$ cat src/rtl/modulos_net_ctrl.sv
// modulos_net_ctrl
//   Bank of NUM_MOD registered on/off output channels. Channels are written by CPU store
//   instructions and by 12-bit network command words. Network words pass through a small FIFO
//   with a valid/ready handshake. A word whose packet id repeats the previous accepted id is
//   dropped at ingress. FIFO pops lose arbitration to CPU writes.
//
// Ports
//   clock_in          rising-edge clock for all logic
//   reset_in_n        synchronous reset, active low
//   instruction       CPU instruction word (store-to-module decode)
//   valor             CPU target channel index
//   reg2              CPU write data (==1 turns the channel on, anything else turns it off)
//   network_in        network command {cmd[11:9], pkt id[8:5], addr[4:0]}
//   network_valid_in  network_in holds a command
//   network_ready_out FIFO can accept a command (not full)
//   modu              channel states
//   indis/pkdis/mddis cmd / pkt id / addr of the last applied valid network command
//   fifo_level_out    current FIFO occupancy
//   err_cnt_out       saturating count of rejected commands (CPU and network)
//   dup_cnt_out       saturating count of duplicate network commands dropped at ingress
module modulos_net_ctrl #(
    parameter int unsigned NUM_MOD    = 8,
    parameter int unsigned FIFO_DEPTH = 4,
    parameter int unsigned CNT_W      = 8
) (
    input  logic                          clock_in,
    input  logic                          reset_in_n,
    input  logic [31:0]                   instruction,
    input  logic [31:0]                   valor,
    input  logic [31:0]                   reg2,
    input  logic [11:0]                   network_in,
    input  logic                          network_valid_in,
    output logic                          network_ready_out,
    output logic [NUM_MOD-1:0]            modu,
    output logic [2:0]                    indis,
    output logic [3:0]                    pkdis,
    output logic [4:0]                    mddis,
    output logic [$clog2(FIFO_DEPTH):0]   fifo_level_out,
    output logic [CNT_W-1:0]              err_cnt_out,
    output logic [CNT_W-1:0]              dup_cnt_out
);

    localparam int unsigned PTR_W = $clog2(FIFO_DEPTH);
    localparam logic [PTR_W:0] FULL_CNT = (PTR_W + 1)'(FIFO_DEPTH);

    localparam logic [2:0] CMD_SET = 3'b001;
    localparam logic [2:0] CMD_CLR = 3'b010;
    localparam logic [2:0] CMD_TGL = 3'b011;
    localparam logic [2:0] CMD_ALL = 3'b100;

    // State
    logic [11:0]        mem_q [FIFO_DEPTH];
    logic [PTR_W-1:0]   wr_ptr_q, wr_ptr_d;
    logic [PTR_W-1:0]   rd_ptr_q, rd_ptr_d;
    logic [PTR_W:0]     cnt_q, cnt_d;
    logic [3:0]         trk_id_q, trk_id_d;
    logic               trk_vld_q, trk_vld_d;
    logic [NUM_MOD-1:0] modu_q, modu_d;
    logic [2:0]         indis_q, indis_d;
    logic [3:0]         pkdis_q, pkdis_d;
    logic [4:0]         mddis_q, mddis_d;
    logic [CNT_W-1:0]   err_q, err_d;
    logic [CNT_W-1:0]   dup_q, dup_d;

    // Decode
    logic               cpu_wr, cpu_in_range;
    logic               accept, dup, push, pop;
    logic [11:0]        head;
    logic [2:0]         head_cmd;
    logic [3:0]         head_pkt;
    logic [4:0]         head_addr;
    logic               net_ok;
    logic               err_inc;
    logic [NUM_MOD-1:0] cpu_mask, net_mask;

    logic unused_instr;
    assign unused_instr = ^instruction[26:2];

    assign cpu_wr       = (instruction[31:27] == 5'b10001) && (instruction[1:0] == 2'b11);
    assign cpu_in_range = valor < NUM_MOD;

    // Ready comes from the registered count only, so a pop cannot make room in the same cycle.
    assign network_ready_out = (cnt_q != FULL_CNT);
    assign accept = network_valid_in && network_ready_out;
    assign dup    = accept && trk_vld_q && (network_in[8:5] == trk_id_q);
    assign push   = accept && !dup;
    // CPU writes take the apply slot; a pending network command waits a cycle.
    assign pop    = !cpu_wr && (cnt_q != '0);

    assign head      = mem_q[rd_ptr_q];
    assign head_cmd  = head[11:9];
    assign head_pkt  = head[8:5];
    assign head_addr = head[4:0];

    always_comb begin
        net_ok = 1'b0;
        unique case (head_cmd)
            CMD_SET, CMD_CLR, CMD_TGL: net_ok = {27'd0, head_addr} < NUM_MOD;
            CMD_ALL:                   net_ok = 1'b1;
            default:                   net_ok = 1'b0;
        endcase
    end

    always_comb begin
        cpu_mask = '0;
        net_mask = '0;
        for (int i = 0; i < NUM_MOD; i++) begin
            cpu_mask[i] = (valor == unsigned'(i));
            net_mask[i] = ({27'd0, head_addr} == unsigned'(i));
        end
    end

    assign err_inc = (cpu_wr && !cpu_in_range) || (pop && !net_ok);

    always_comb begin
        modu_d    = modu_q;
        indis_d   = indis_q;
        pkdis_d   = pkdis_q;
        mddis_d   = mddis_q;
        wr_ptr_d  = wr_ptr_q;
        rd_ptr_d  = rd_ptr_q;
        cnt_d     = cnt_q;
        trk_id_d  = trk_id_q;
        trk_vld_d = trk_vld_q;
        err_d     = err_q;
        dup_d     = dup_q;

        if (cpu_wr && cpu_in_range) begin
            modu_d = (reg2 == 32'd1) ? (modu_q | cpu_mask) : (modu_q & ~cpu_mask);
        end else if (pop && net_ok) begin
            unique case (head_cmd)
                CMD_SET: modu_d = modu_q | net_mask;
                CMD_CLR: modu_d = modu_q & ~net_mask;
                CMD_TGL: modu_d = modu_q ^ net_mask;
                default: modu_d = '0;
            endcase
            indis_d = head_cmd;
            pkdis_d = head_pkt;
            mddis_d = head_addr;
        end

        if (push) begin
            wr_ptr_d  = wr_ptr_q + 1'b1;
            trk_id_d  = network_in[8:5];
            trk_vld_d = 1'b1;
        end
        if (pop) begin
            rd_ptr_d = rd_ptr_q + 1'b1;
        end
        unique case ({push, pop})
            2'b10:   cnt_d = cnt_q + 1'b1;
            2'b01:   cnt_d = cnt_q - 1'b1;
            default: cnt_d = cnt_q;
        endcase

        if (err_inc && (err_q != {CNT_W{1'b1}})) err_d = err_q + 1'b1;
        if (dup && (dup_q != {CNT_W{1'b1}}))     dup_d = dup_q + 1'b1;
    end

    always_ff @(posedge clock_in) begin
        if (!reset_in_n) begin
            wr_ptr_q  <= '0;
            rd_ptr_q  <= '0;
            cnt_q     <= '0;
            trk_id_q  <= '0;
            trk_vld_q <= 1'b0;
            modu_q    <= '0;
            indis_q   <= '0;
            pkdis_q   <= '0;
            mddis_q   <= '0;
            err_q     <= '0;
            dup_q     <= '0;
        end else begin
            wr_ptr_q  <= wr_ptr_d;
            rd_ptr_q  <= rd_ptr_d;
            cnt_q     <= cnt_d;
            trk_id_q  <= trk_id_d;
            trk_vld_q <= trk_vld_d;
            modu_q    <= modu_d;
            indis_q   <= indis_d;
            pkdis_q   <= pkdis_d;
            mddis_q   <= mddis_d;
            err_q     <= err_d;
            dup_q     <= dup_d;
        end
    end

    // Storage needs no reset; occupancy is tracked by the pointers and count.
    always_ff @(posedge clock_in) begin
        if (push) mem_q[wr_ptr_q] <= network_in;
    end

    assign modu           = modu_q;
    assign indis          = indis_q;
    assign pkdis          = pkdis_q;
    assign mddis          = mddis_q;
    assign fifo_level_out = cnt_q;
    assign err_cnt_out    = err_q;
    assign dup_cnt_out    = dup_q;

endmodule

$ cat config.mk
export PLATFORM = asap7
export DESIGN_NAME = modulos_net_ctrl
export DESIGN_NICKNAME = d
export VERILOG_FILES = /design/src/rtl/modulos_net_ctrl.sv
export SDC_FILE = /design/constraint.sdc
export NUM_CORES = 1
export LEC_CHECK = 0
export BUFFER_PORTS_ARGS = -buffer_cell BUFx4_ASAP7_75t_R
export CAP_MARGIN = 40
export CORE_MARGIN = 1
export CORE_UTILIZATION = 51
export CORNER = BC
export CTS_CLUSTER_DIAMETER = 8
export CTS_CLUSTER_SIZE = 24
export DETAILED_ROUTE_END_ITERATION = 6
export PLACE_DENSITY = 0.88
export SYNTH_ARGS = -nofsm -noshare
export SYNTH_HDL_FRONTEND = slang
export SYNTH_SLANG_ARGS = --single-unit
$ cat constraint.sdc
# times in ps, capacitances in fF
create_clock -name clock_in -period 280 [get_ports clock_in]
set_clock_uncertainty 20 [all_clocks]
set_input_delay 28 -clock clock_in [delete_from_list [all_inputs] [get_ports clock_in]]
set_output_delay 28 -clock clock_in [all_outputs]
set_load 1 [all_outputs]
==> summary.md, run 1 <==
In this run, post-CTS repair resized a total of 0 instances. Ranked by instance count, the synthesized netlist is headed by 98 x DFFHQNx1_ASAP7_75t_R, 66 x NAND2x1_ASAP7_75t_R, 65 x INVx1_ASAP7_75t_R, 64 x AO21x1_ASAP7_75t_R, 38 x NOR2x1_ASAP7_75t_R. Counting the buffers created by CTS gives 9. The async set-or-reset flop fraction in the synthesized netlist came out at 0. The net count of the mapped netlist is 726.

Detailed placement finished with a half-perimeter wire length of 1250 um. In this run the clock root is driven by a BUFx4_ASAP7_75t_R. The number of global-route vias before repair was 5,934; the endpoint arrival time on the critical path was 290 ps. The run gives 0 ps as the setup TNS after final layout. For this run, design rule violations remaining after detail routing come to 0. For this design the ratio of total power to cell area is 31,810 mW/mm^2. For the starting density of the core, the log shows 0.5211. The stage delay of the slowest cell on the critical path was 51 ps; the total of warnings raised by yosys was 1.

The total length of routed M3 wires came out at 787 um. The die span in y is 14.36 um. The cell family contributing the most delay on the critical path is simple AND/OR/NAND/NOR gates. Summed over all layers, the routed wires come to 1636 um.

The tools report the cell area after technology mapping as 77.96 um^2. For the relative slew slack, the log shows 0.7285. The element type at the critical path start is a flip-flop. Achievable clock frequency: 3656 MHz.

Max-cap violations in this run came to 0. Most repeated library cell on the critical path: AOI211x1_ASAP7_75t_R. The number of standard cells after synthesis came out at 615. STA classifies the critical path endpoint as a flip-flop. Sorting the synthesized cells by area gives the leading types as DFFHQNx1_ASAP7_75t_R 37%, NAND2x1_ASAP7_75t_R 7.4%, AO21x1_ASAP7_75t_R 7.2%. The clock reaches the later pin of the worst-skew pair after 49 ps. The final period demand of the worst path came out at 273.5 ps. From synthesis to final layout, the design area changed by 23.83%. The maximum number of pins on one net before global-route repair is 41, and the maximum level of the CTS H-tree is 3. The sequential cell area fraction in the yosys report is 0.3666, and the total buffers and inverters traversed by the critical path is 1. Walking the worst path, the cells encountered are BUFx6f, AND2x2, AOI211x1, OR4x2, AND4x2, OA31x2, OA21x2, AOI211x1.

VDD sags by at most 8532 uV. Setup repair after global routing left no endpoint under its margin. The run gives 149.6 um^2 as the standard cell core area.

The slowest library cell on the worst path was DFFHQNx1_ASAP7_75t_R. TritonCTS built the clock tree. The most instantiated library cell after synthesis was DFFHQNx1_ASAP7_75t_R. Count of fill cells added during filler insertion: 792.

The weighted congestion at the end of routability-driven global placement was 0.5692. Total number of nets in the final design: 884. The kind of critical path was reg2reg. In this run the remaining antenna-violating nets after routing total 0. Layout cell share with drive strength beyond 1: 0.4090. The type of the worst min-delay path was in2reg.

The sum of overflow across all layers after global routing came out at 0. STA puts the critical path data required time at 296 ps. The logs give 61.52 nW for the leakage power and 139 for the initial detailed-routing violation count.

The number of rows created at floorplan was 45. The M4 layer usage reported by global route came out at 0.02474. After detailed routing, the M4 layer carries 167 um of wire. Setup violations remaining at the end of the flow were counted as 0. Average detailed-routed wire length per instance: 1.891 um. The run gives 98 as the clock sink count. Top flip-flop cell by instance count after synthesis: DFFHQNx1_ASAP7_75t_R. Most heavily used metal layer in global routing: M2. The pre-antenna-repair detailed-routing pass consisted of 4 iterations. Hold timing on the final database bottoms out at a slack of 1.895 ps.

The tools report the global routing usage summed across all routing layers as 0.09769. The routing usage on M2 is 0.2149, and the synthesized area per cell is 0.1268 um^2. 151 I/O pins were placed. The clock edge transition at the registers on the reported setup and hold paths was 19 ps; the register bit total from synthesis was 98. In the final routing, the length of wire on M2 measures 596 um. The tools report the antenna diode instance count as 0.

The worst-case clock buffer depth is 2. The first global-routing pass estimated 2701 um of wire. Dividing the detail-routed via count by the number of cells gives 6.969.

At the pin with the least slew margin, the transition time is 86.87 ps. M3 usage: 0.1981. The floorplan step set the die width to 14.36 um. The tools report the final max-slew violation count as 0. The post-route fraction of the period consumed by the critical path is 0.9768, and the number of distinct library cells after synthesis is 40. Hold violation count in the final report: 0. Of all nets on the critical path, the largest fanout is 16. The count of buffers added on input and output ports is 125. The full die area came out at 206.3 um^2. The flow ran to the end, and the final reports show no timing, DRC or antenna violations. The area share of the largest cell type after synthesis works out to 0.3666.

Cell type contributing the most total cell area after synthesis: DFFHQNx1_ASAP7_75t_R. The number of vias after detailed routing is 6,028.
-- kinds of logic (layout without fill, tap and decap cells) --
kind of cell,count (synthesis),in the layout,synth area share
AO/OA/AOI/OAI,185,185,0.2738
AND/OR/NAND/NOR,227,227,0.2682
buffers and inverters,95,255,0.07032
flip-flops,98,98,0.3666
XOR/XNOR,10,10,0.02113
-- what timing repair did --
action,in CTS,in global routing
hold buffers,29,2
endpoints found under the hold margin,69,2
setup buffers,0,0
-- final timing paths --
kind	depth (start not counted)	end	slack [ps]	startpoint
max	8	err_cnt_out[6]	6	flip-flop
min	4	mem_q[2][2]	2	network_in[2]
max reg2reg	8	err_cnt_out[6]	6	flip-flop
min reg2reg	1	trk_vld_q	18	trk_vld_q
-- flip-flops by register name, indices dropped and copies added, names as in the netlist, named ones only --
register and flops:
err_cnt_out 8, dup_cnt_out 8, mddis 5, wr_ptr_q 2, modu 8, trk_id_q 4
pkdis 4, fifo_level_out 3, trk_vld_q 1, rd_ptr_q 2, indis 3, mem_q 48
-- report_power, final --
group          internal [W]  switching [W]  leakage [nW]  total [W]
combinational      0.000885       0.000854          44.9    0.00174
clock              0.000137       0.000170          1.31   0.000306
sequential         0.000867       0.000159          15.3    0.00103
total               0.00189        0.00118          61.5    0.00307
-- through the flow --
stage / std cells / utilization / instance area (um^2) / setup slack, ps / total power (W)
2_1_floorplan: 615 / - / 77.96 / 27.05 / 0.002489
4_1_cts: 863 / 0.6443 / 96.39 / 10.41 / 0.003072
6_report: 865 / 0.6453 / 96.53 / 6.498 / 0.003071
3_5_place_dp: 821 / 0.6195 / 92.67 / 13.33 / 0.002767
3_3_place_gp: 821 / 0.6195 / 92.67 / 15.18 / 0.002738
5_1_grt: 865 / 0.6453 / 96.53 / 3.400 / 0.003171
-- metal layers --
metal	up-vias	share of wire
M1	2437	-
M2	3132	0.36
M3	375	0.48
M4	84	0.10
M5	0	0.052
M6	0	0
M7	-	0
-- cell type report --
class / instances / area, um^2 / share of cell area
tap: 90 / 2.624 / 0.02719
clock inverter: 1 / 0.1021 / 0.001057
multi-input combinational: 422 / 43.90 / 0.4548
timing repair buffer: 175 / 16.85 / 0.1746
inverter: 67 / 2.974 / 0.03081
clock buffer: 12 / 1.502 / 0.01556
sequential: 98 / 28.58 / 0.2960
-- cells in the final DEF (no fill, tap or decap), types with 3 or more instances in the layout --
cell,netlist,layout
AOI211x1_ASAP7_75t_R,7,7
BUFx4_ASAP7_75t_R,0,134
OR2x2_ASAP7_75t_R,15,15
INVx1_ASAP7_75t_R,65,65
OR3x1_ASAP7_75t_R,25,25
AO211x2_ASAP7_75t_R,6,6
XNOR2x2_ASAP7_75t_R,6,6
OR4x1_ASAP7_75t_R,23,23
NOR2x1_ASAP7_75t_R,38,38
OR5x1_ASAP7_75t_R,7,7
AOI21x1_ASAP7_75t_R,10,10
XNOR2x1_ASAP7_75t_R,3,3
AOI221x1_ASAP7_75t_R,7,7
OA211x2_ASAP7_75t_R,34,34
DFFHQNx1_ASAP7_75t_R,98,98
OA21x2_ASAP7_75t_R,33,33
NAND2x1_ASAP7_75t_R,66,66
AND2x2_ASAP7_75t_R,24,24
AND3x1_ASAP7_75t_R,20,20
AO21x1_ASAP7_75t_R,64,64
BUFx2_ASAP7_75t_R,18,31
BUFx3_ASAP7_75t_R,3,16
OAI21x1_ASAP7_75t_R,19,19
BUFx6f_ASAP7_75t_R,4,3
-- tightest hold or removal path: cells and delay by family --
| kind | cells | cell delay (ps) |
|---|---|---|
| AOI/OAI and AO/OA | 1 | 12 |
| buffers and inverters | 2 | 28 |
| and+or+nand+nor | 1 | 14 |
No activity file was read; power rests on OpenSTA's default activity.
==> run 2: changes to the inputs <==
--- a/config.mk
+++ b/config.mk
@@ -13,7 +13,7 @@
 export CTS_CLUSTER_DIAMETER = 8
 export CTS_CLUSTER_SIZE = 24
 export DETAILED_ROUTE_END_ITERATION = 6
-export PLACE_DENSITY = 0.88
+export PLACE_DENSITY = 0.75
 export SYNTH_ARGS = -nofsm -noshare
 export SYNTH_HDL_FRONTEND = slang
 export SYNTH_SLANG_ARGS = --single-unit
==> run 2 against run 1 <==
  * Critical path depth unchanged
  * Maximum frequency increased by 1.5%
  * Clock power grew 27%
  * Sequential share of layout area shrank 0.20 points
  * Setup slack better by 4.0 ps
  * Core utilization rose by 0.43 points
  * Combinational power hardly changed
  * Flip-flop and latch count unchanged
  * Non-clock buffer count shrank 3
  * Clock-buffer cell count increased by 2
  * Largest cell class unchanged
  * Largest power group unchanged
==> summary.md, run 2 (synthesis gave the netlist of run 1 again) <==
The path class of the tightest hold or removal check is in2reg. Compared with the post-synthesis result, the final layout area differs by 24.65%. Timing would allow up to 3710 MHz. The hold violation count in the final report was 0; the setup violation total in the final timing report was 0.

The root buffer cell chosen for the clock tree is BUFx4_ASAP7_75t_R. CTS saw 98 sinks. Dividing the detail-routed via count by the number of cells gives 6.918.

The leakage power was 61.90 nW; the horizontal die dimension was 14.36 um. The count of placed standard cells in the final layout, fillers left out is 865. Setup repair after global routing left no endpoint under its margin.

The number of cells after detailed placement is 819. Leaving out fill and tap cells, the most frequent cells in the layout are 134 x BUFx4_ASAP7_75t_R, 98 x DFFHQNx1_ASAP7_75t_R, 66 x NAND2x1_ASAP7_75t_R. The run gives 45 as the number of rows created at floorplan. The worst setup path is captured at a flip-flop.

The sum of overflow across all layers after global routing is 0, and the number of input and output port buffers inserted is 125. After clock tree synthesis, the clock-pin slew on the worst setup and hold paths is 23 ps. Traced cell by cell, the critical path runs through BUFx6f, AND2x2, AOI211x1, OR4x2, AND4x2, OA31x2, OA21x2, AOI211x1.

For this run, the post-layout net count is 881. In this run the deepest clock path goes through 2 buffers. The run gives 5,668 as the number of global-route vias before repair. Max-cap violations in this run came to 0. Buffers inserted during clock tree synthesis total 9. The final max-slew violation count was 0.

For the buffer count from post-CTS setup fixing, the log shows 0. The count of nets left with antenna violations once routing finished came out at 0. The maximum level of the CTS H-tree is 3, and the antenna diode instance count is 0. The flow ran to the end, and the final reports show no timing, DRC or antenna violations. For the I/O pin count, the log shows 151. Detailed routing inserted a total of 5,984 vias.

The library cell used most frequently in the layout, excluding fill and tap cells, is BUFx4_ASAP7_75t_R. The setup path with the least slack is of type reg2reg. Global-route wire length before repair: 2723 um. The run gives 0.09989 as the global routing usage summed across all routing layers. By instance count, the cell type seen most on the critical path is AOI211x1_ASAP7_75t_R.

The most flop-heavy register was mem_q. The relative slew slack is 0.7046. Dividing total power by cell area gives a power density of 32,230 mW/mm^2.

After detailed routing, the average wire length per cell comes to 1.926 um. For the pin with the worst max-slew slack, the measured transition is 94.53 ps. Summed over all layers, the routed wires come to 1666 um. Kind of cell with the highest combined delay on the critical path: simple AND/OR/NAND/NOR gates. The die covers 206.3 um^2. In this run the worst path has a maximum fanout of 18. For the standard cell core area, the log shows 149.6 um^2. The HPWL after detailed placement is 1245 um. The critical path required time was 298 ps.

For the number of iterations in the first detailed-routing pass, the log shows 4. The register with the most flip-flops in the layout has 48 of them. Layout cell share with drive strength beyond 1: 0.4090.

The post-route fraction of the period consumed by the critical path is 0.9627, and the weighted congestion at the end of routability-driven global placement is 0.5843. The largest single stage delay on the critical path is 49 ps. The slowest stage of the critical path is the DFFHQNx1_ASAP7_75t_R cell. The total buffers and inverters traversed by the critical path works out to 1. Starting density of the core: 0.5211. In the final timing run, aggregate negative setup slack is 0 ps. The maximum number of pins on one net before global-route repair was 41; the die span in y was 14.36 um. VDD sags by at most 7194 uV. The remaining routing DRC violations was 0; the endpoint arrival time on the critical path was 287 ps. The element type at the critical path start was a flip-flop.

For the insertion delay to the later sink of the worst-skew pair, the log shows 50 ps. TritonCTS built the clock tree. After the first detailed-routing iteration, the DRC count stood at 124. For the finished layout, the period the worst path requires is 269.5 ps. The layout has 803 filler cells.
==> run 2: cell count changes in the layout (fill, tap and decap cells not counted) <==
cell and delta:
BUFx2_ASAP7_75t_R -1, BUFx3_ASAP7_75t_R -2, BUFx24_ASAP7_75t_R +1, BUFx4f_ASAP7_75t_R +1, INVx6_ASAP7_75t_R +1, INVx5_ASAP7_75t_R -1
CKINVDCx5p33_ASAP7_75t_R +1
==> run 2: what timing repair did <==
item / in CTS / in global routing
gates resized for setup: 0 / 0
hold buffers: 30 / 0
endpoints found under the hold margin: 73 / 0
==> run 2: routing by layer <==
metal / vias to the layer above / GRT usage / part of all wire / wire, um
M7: - / 0 / 0 / 0
M6: 0 / 0 / 0 / 0
M5: 0 / 0.02678 / 0.024 / 40
M4: 45 / 0.02512 / 0.097 / 162
M3: 322 / 0.1873 / 0.45 / 752
M2: 3183 / 0.2476 / 0.43 / 711
M1: 2434 / - / - / -
==> run 2: worst reg2reg max path, stage delays in order, from the launching register on <==
cell	delay, ps
DFFHQNx1_ASAP7_75t_R	49
BUFx6f_ASAP7_75t_R	21
AND2x2_ASAP7_75t_R	25
AOI211x1_ASAP7_75t_R	8
OR4x2_ASAP7_75t_R	41
AND4x2_ASAP7_75t_R	22
OA31x2_ASAP7_75t_R	34
OA21x2_ASAP7_75t_R	28
AOI211x1_ASAP7_75t_R	10
==> run 2: path summary, 6_finish.rpt <==
check | slack [ps] | endpoint | cells after the start | start
min | 2 | mem_q[0][0] | 4 | network_in[0]
min reg2reg | 19 | trk_vld_q | 1 | trk_vld_q
max | 10 | err_cnt_out[6] | 8 | flip-flop
max reg2reg | 10 | err_cnt_out[6] | 8 | flip-flop
==> run 2: power by group <==
| group | internal (W) | switching (W) |
|---|---|---|
| clock | 0.000197 | 0.000192 |
| combinational | 0.000873 | 0.000850 |
| sequential | 0.000866 | 0.000154 |
==> run 2: final cells by class <==
| type | instances | area [um^2] | area share |
|---|---|---|---|
| timing repair buffer | 172 | 16.61 | 0.1709 |
| multi-input combinational | 422 | 43.90 | 0.4518 |
| inverter | 67 | 2.974 | 0.03061 |
| clock buffer | 14 | 2.056 | 0.02116 |
| tap | 90 | 2.624 | 0.02701 |
| sequential | 98 | 28.58 | 0.2941 |
| clock inverter | 2 | 0.4374 | 0.004501 |
==> run 2: metrics by stage <==
step                      setup WS [ps]  cell area [um^2]  hold WS, ps  power [W]    util
after floorplan                   27.05             77.96        11.58   0.002489       -
after global placement            15.39             92.50        17.36   0.002734  0.6183
after detailed placement          13.75             92.50        18.08   0.002750  0.6183
after CTS                         12.98             97.18       0.7807   0.003133  0.6496
after global routing              5.632             97.18       0.1920   0.003239  0.6496
final                             10.46             97.18        2.036   0.003132  0.6496
==> run 3: changes to the inputs <==
--- a/config.mk
+++ b/config.mk
@@ -7,12 +7,14 @@
 export LEC_CHECK = 0
 export BUFFER_PORTS_ARGS = -buffer_cell BUFx4_ASAP7_75t_R
 export CAP_MARGIN = 40
+export CORE_ASPECT_RATIO = 0.7
 export CORE_MARGIN = 1
 export CORE_UTILIZATION = 51
 export CORNER = BC
 export CTS_CLUSTER_DIAMETER = 8
 export CTS_CLUSTER_SIZE = 24
 export DETAILED_ROUTE_END_ITERATION = 6
+export HOLD_SLACK_MARGIN = 8.0
 export PLACE_DENSITY = 0.75
 export SYNTH_ARGS = -nofsm -noshare
 export SYNTH_HDL_FRONTEND = slang
==> run 3 against run 2 <==
  * Wire length up 3.5%
  * Critical path depth down 1
  * Core utilization up 0.66 points
  * Hold slack better by 8.2 ps
  * Clock power down 6.7%
  * Power up 2.5%
  * Clock-buffer cell count down 4
  * Sequential share of layout area down 0.60 points
  * Setup slack worse by 7.6 ps
  * Global-route usage about the same
  * Highest routed layer unchanged
==> summary.md, run 3 (synthesis gave the netlist of run 1 again) <==
The flow ran to the end, and the final reports show no timing, DRC or antenna violations. The final period demand of the worst path was 277.2 ps. Number of clock buffers inserted by TritonCTS: 9.

The I/O pin count came out at 151. The slowest library cell on the worst path was DFFHQNx2_ASAP7_75t_R. In the detailed route, the total length drawn on M3 is 763 um.

At the pin with the least slew margin, the transition time is 88.60 ps. The number of rows created at floorplan came out at 38. In this run the standard cell core region covers 151.3 um^2.

In this run the worst hold path is classified as in2reg. The root buffer cell chosen for the clock tree is BUFx4_ASAP7_75t_R. The tools report the worst-case clock buffer depth as 2. The largest fanout on the critical path works out to 12. Leaving out fill and tap cells, the most frequent cell in the layout is BUFx4_ASAP7_75t_R. The logs give 3608 MHz for the achievable clock frequency and 131 for the initial detailed-routing violation count.

Most flop-heavy register: mem_q. The sum of overflow across all layers after global routing was 0; the stage delay of the slowest cell on the critical path was 56 ps. The analysis attributes to cell leakage a power of 63.17 nW. The run gives 905 as the total number of nets in the final design. The post-route fraction of the period consumed by the critical path is 0.9899, and the number of global-route vias before repair is 5,934.

After detailed routing, the number of remaining DRC violations is 0. The detailed router put a total of 712 um of wire on M2. The setup violation total in the final timing report is 0, and the count of maximum capacitance violations is 0. The tools report the worst-case hold slack as 10.19 ps. Power per standard cell area: 32,340 mW/mm^2.

In the layout the commonest cells are 134 x BUFx4_ASAP7_75t_R, 97 x DFFHQNx1_ASAP7_75t_R, 66 x NAND2x1_ASAP7_75t_R. The average detailed-routed wire length per instance works out to 1.971 um. Detailed routing placed a total of 176 um of wire on M4. The area growth from synthesis to layout is 27.32%. The proportion of power drawn by the clock network was 0.113; the number of nets with antenna violations after detailed routing was 0. Cell internal power was estimated by the tool at 0.001939 W. For the buffer count from post-CTS setup fixing, the log shows 0. In this run the tool buffered the top-level ports with 125 buffer cells.

For the final routed database, the setup TNS stands at 0 ps. The maximum number of pins on one net before global-route repair was 30; the maximum level of the CTS H-tree was 3. The tools report the endpoint arrival time on the critical path as 300 ps. TritonCTS built the clock tree. The global routing usage summed across all routing layers was 0.09959. Once detailed placement completed, the half-perimeter wirelength came to 1266 um.

The hold violation count in the final report is 0. STA classifies the critical path startpoint as a flip-flop. The M3 usage is 0.1854, and the clock edge transition at the registers on the reported setup and hold paths is 24 ps. The worst setup path is captured at a flip-flop.

The insertion delay to the later sink of the worst-skew pair was 51 ps; the horizontal die dimension was 16.78 um. The final layout contains routed wiring with a total length of 1725 um. The critical path in this run is classified as reg2reg. Routability-driven placement finished with a final weighted congestion of 0.5742. Starting density of the core: 0.5154.

The number of vias after detailed routing was 6,365; the full die area was 207.1 um^2. The global routing stage identified its most utilized layer as M2. The global-route wire length before repair is 2724 um, and the layout cell share with drive strength beyond 1 is 0.4293. The signal on the critical path passes through BUFx2, OA211x2, OR4x1, OR3x1, NAND2x1, OA21x2, OA21x2. For the combinational power share, the log shows 0.569.

CTS saw 98 sinks. The run gives 753 as the count of fill cells added during filler insertion. The reported net switching power came out at 0.001271 W. After detailed routing, the number of vias per cell comes to 7.274. The switching part of the total works out to 0.3959. The M4 layer usage reported by global route was 0.02815.

Counting stages on the worst path, the most repeated cell is OA21x2_ASAP7_75t_R. The final max-slew violation count is 0, and the antenna diode instance count is 0. VDD sags by at most 9573 uV. For the critical path required time, the log shows 303 ps. From bottom edge to top edge, the die measures 12.34 um. Setup slack on the worst reg-to-reg path comes out at 3 ps.

The relative slew slack is 0.7231, and the part of the total power dissipated in sequential elements is 0.318. The first detailed-routing pass ran for 4 iterations. The number of flip-flops under the largest register name is 48. The tools report the routing usage on M2 as 0.2499.
==> run 3: changes by cell type in the layout (fill, tap and decap cells not counted), sizes merged <==
cell     delta
OA31        +1
INV         +1
BUF        +19
CKINVDC     +3
==> run 3: path summary, 6_finish.rpt <==
check                start     endpoint  cells past startpoint
min          network_in[6]  mem_q[2][6]                      4
max              flip-flop      modu[3]                      7
min reg2reg      trk_vld_q    trk_vld_q                      1
max reg2reg      flip-flop      modu[3]                      7
==> run 3: cell type report <==
class | count | area, um^2 | share of cell area
Clock buffer | 10 | 1.356 | 0.01366
Clock inverter | 6 | 1.531 | 0.01542
Inverter | 67 | 2.989 | 0.03011
Multi-Input combinational cell | 423 | 44.18 | 0.4451
Sequential cell | 98 | 28.59 | 0.2880
Tap cell | 76 | 2.216 | 0.02233
Timing Repair Buffer | 195 | 18.40 | 0.1854
==> run 3: power by group through the flow <==
stage	logic, W	clock network (W)	registers (W)
finish	0.00183	0.000363	0.00102
global route	0.00190	0.000382	0.00103
CTS	0.00179	0.000366	0.00102
detailed placement	0.00174	0	0.00104
global placement	0.00172	0	0.00104
floorplan	0.00147	0	0.00102
==> run 3: critical path: cells and delay by family (launching register included) <==
family	cells	cell delay [ps]
and+or+nand+nor	3	83
AOI/OAI and AO/OA	3	74
DFF	1	56
buffers and inverters	1	32
==> run 3: per-stage QoR <==
step / utilization / instances / worst slack [ps] / instance area [um^2] / total power [W]
floorplan: - / 615 / 27.05 / 77.96 / 0.002489
global placement: 0.6096 / 805 / 10.69 / 92.20 / 0.002753
detailed placement: 0.6096 / 805 / 9.040 / 92.20 / 0.002776
CTS: 0.6533 / 872 / 6.860 / 98.81 / 0.003170
global route: 0.6563 / 875 / -1.543 / 99.26 / 0.003314
finish: 0.6563 / 875 / 2.821 / 99.26 / 0.003210
==> run 3: routing by layer <==
| layer | vias to the layer above | part of all wire |
|---|---|---|
| M1 | 2486 | - |
| M2 | 3330 | 0.41 |
| M3 | 445 | 0.44 |
| M4 | 104 | 0.10 |
| M5 | 0 | 0.043 |
| M6 | 0 | 0 |
| M7 | - | 0 |
==> run 3: what timing repair did <==
action | CTS | global route
setup endpoints to repair | 0 | 2
gates resized for setup | 0 | 3
hold buffers | 51 | 1
endpoints found under the hold margin | 76 | 1
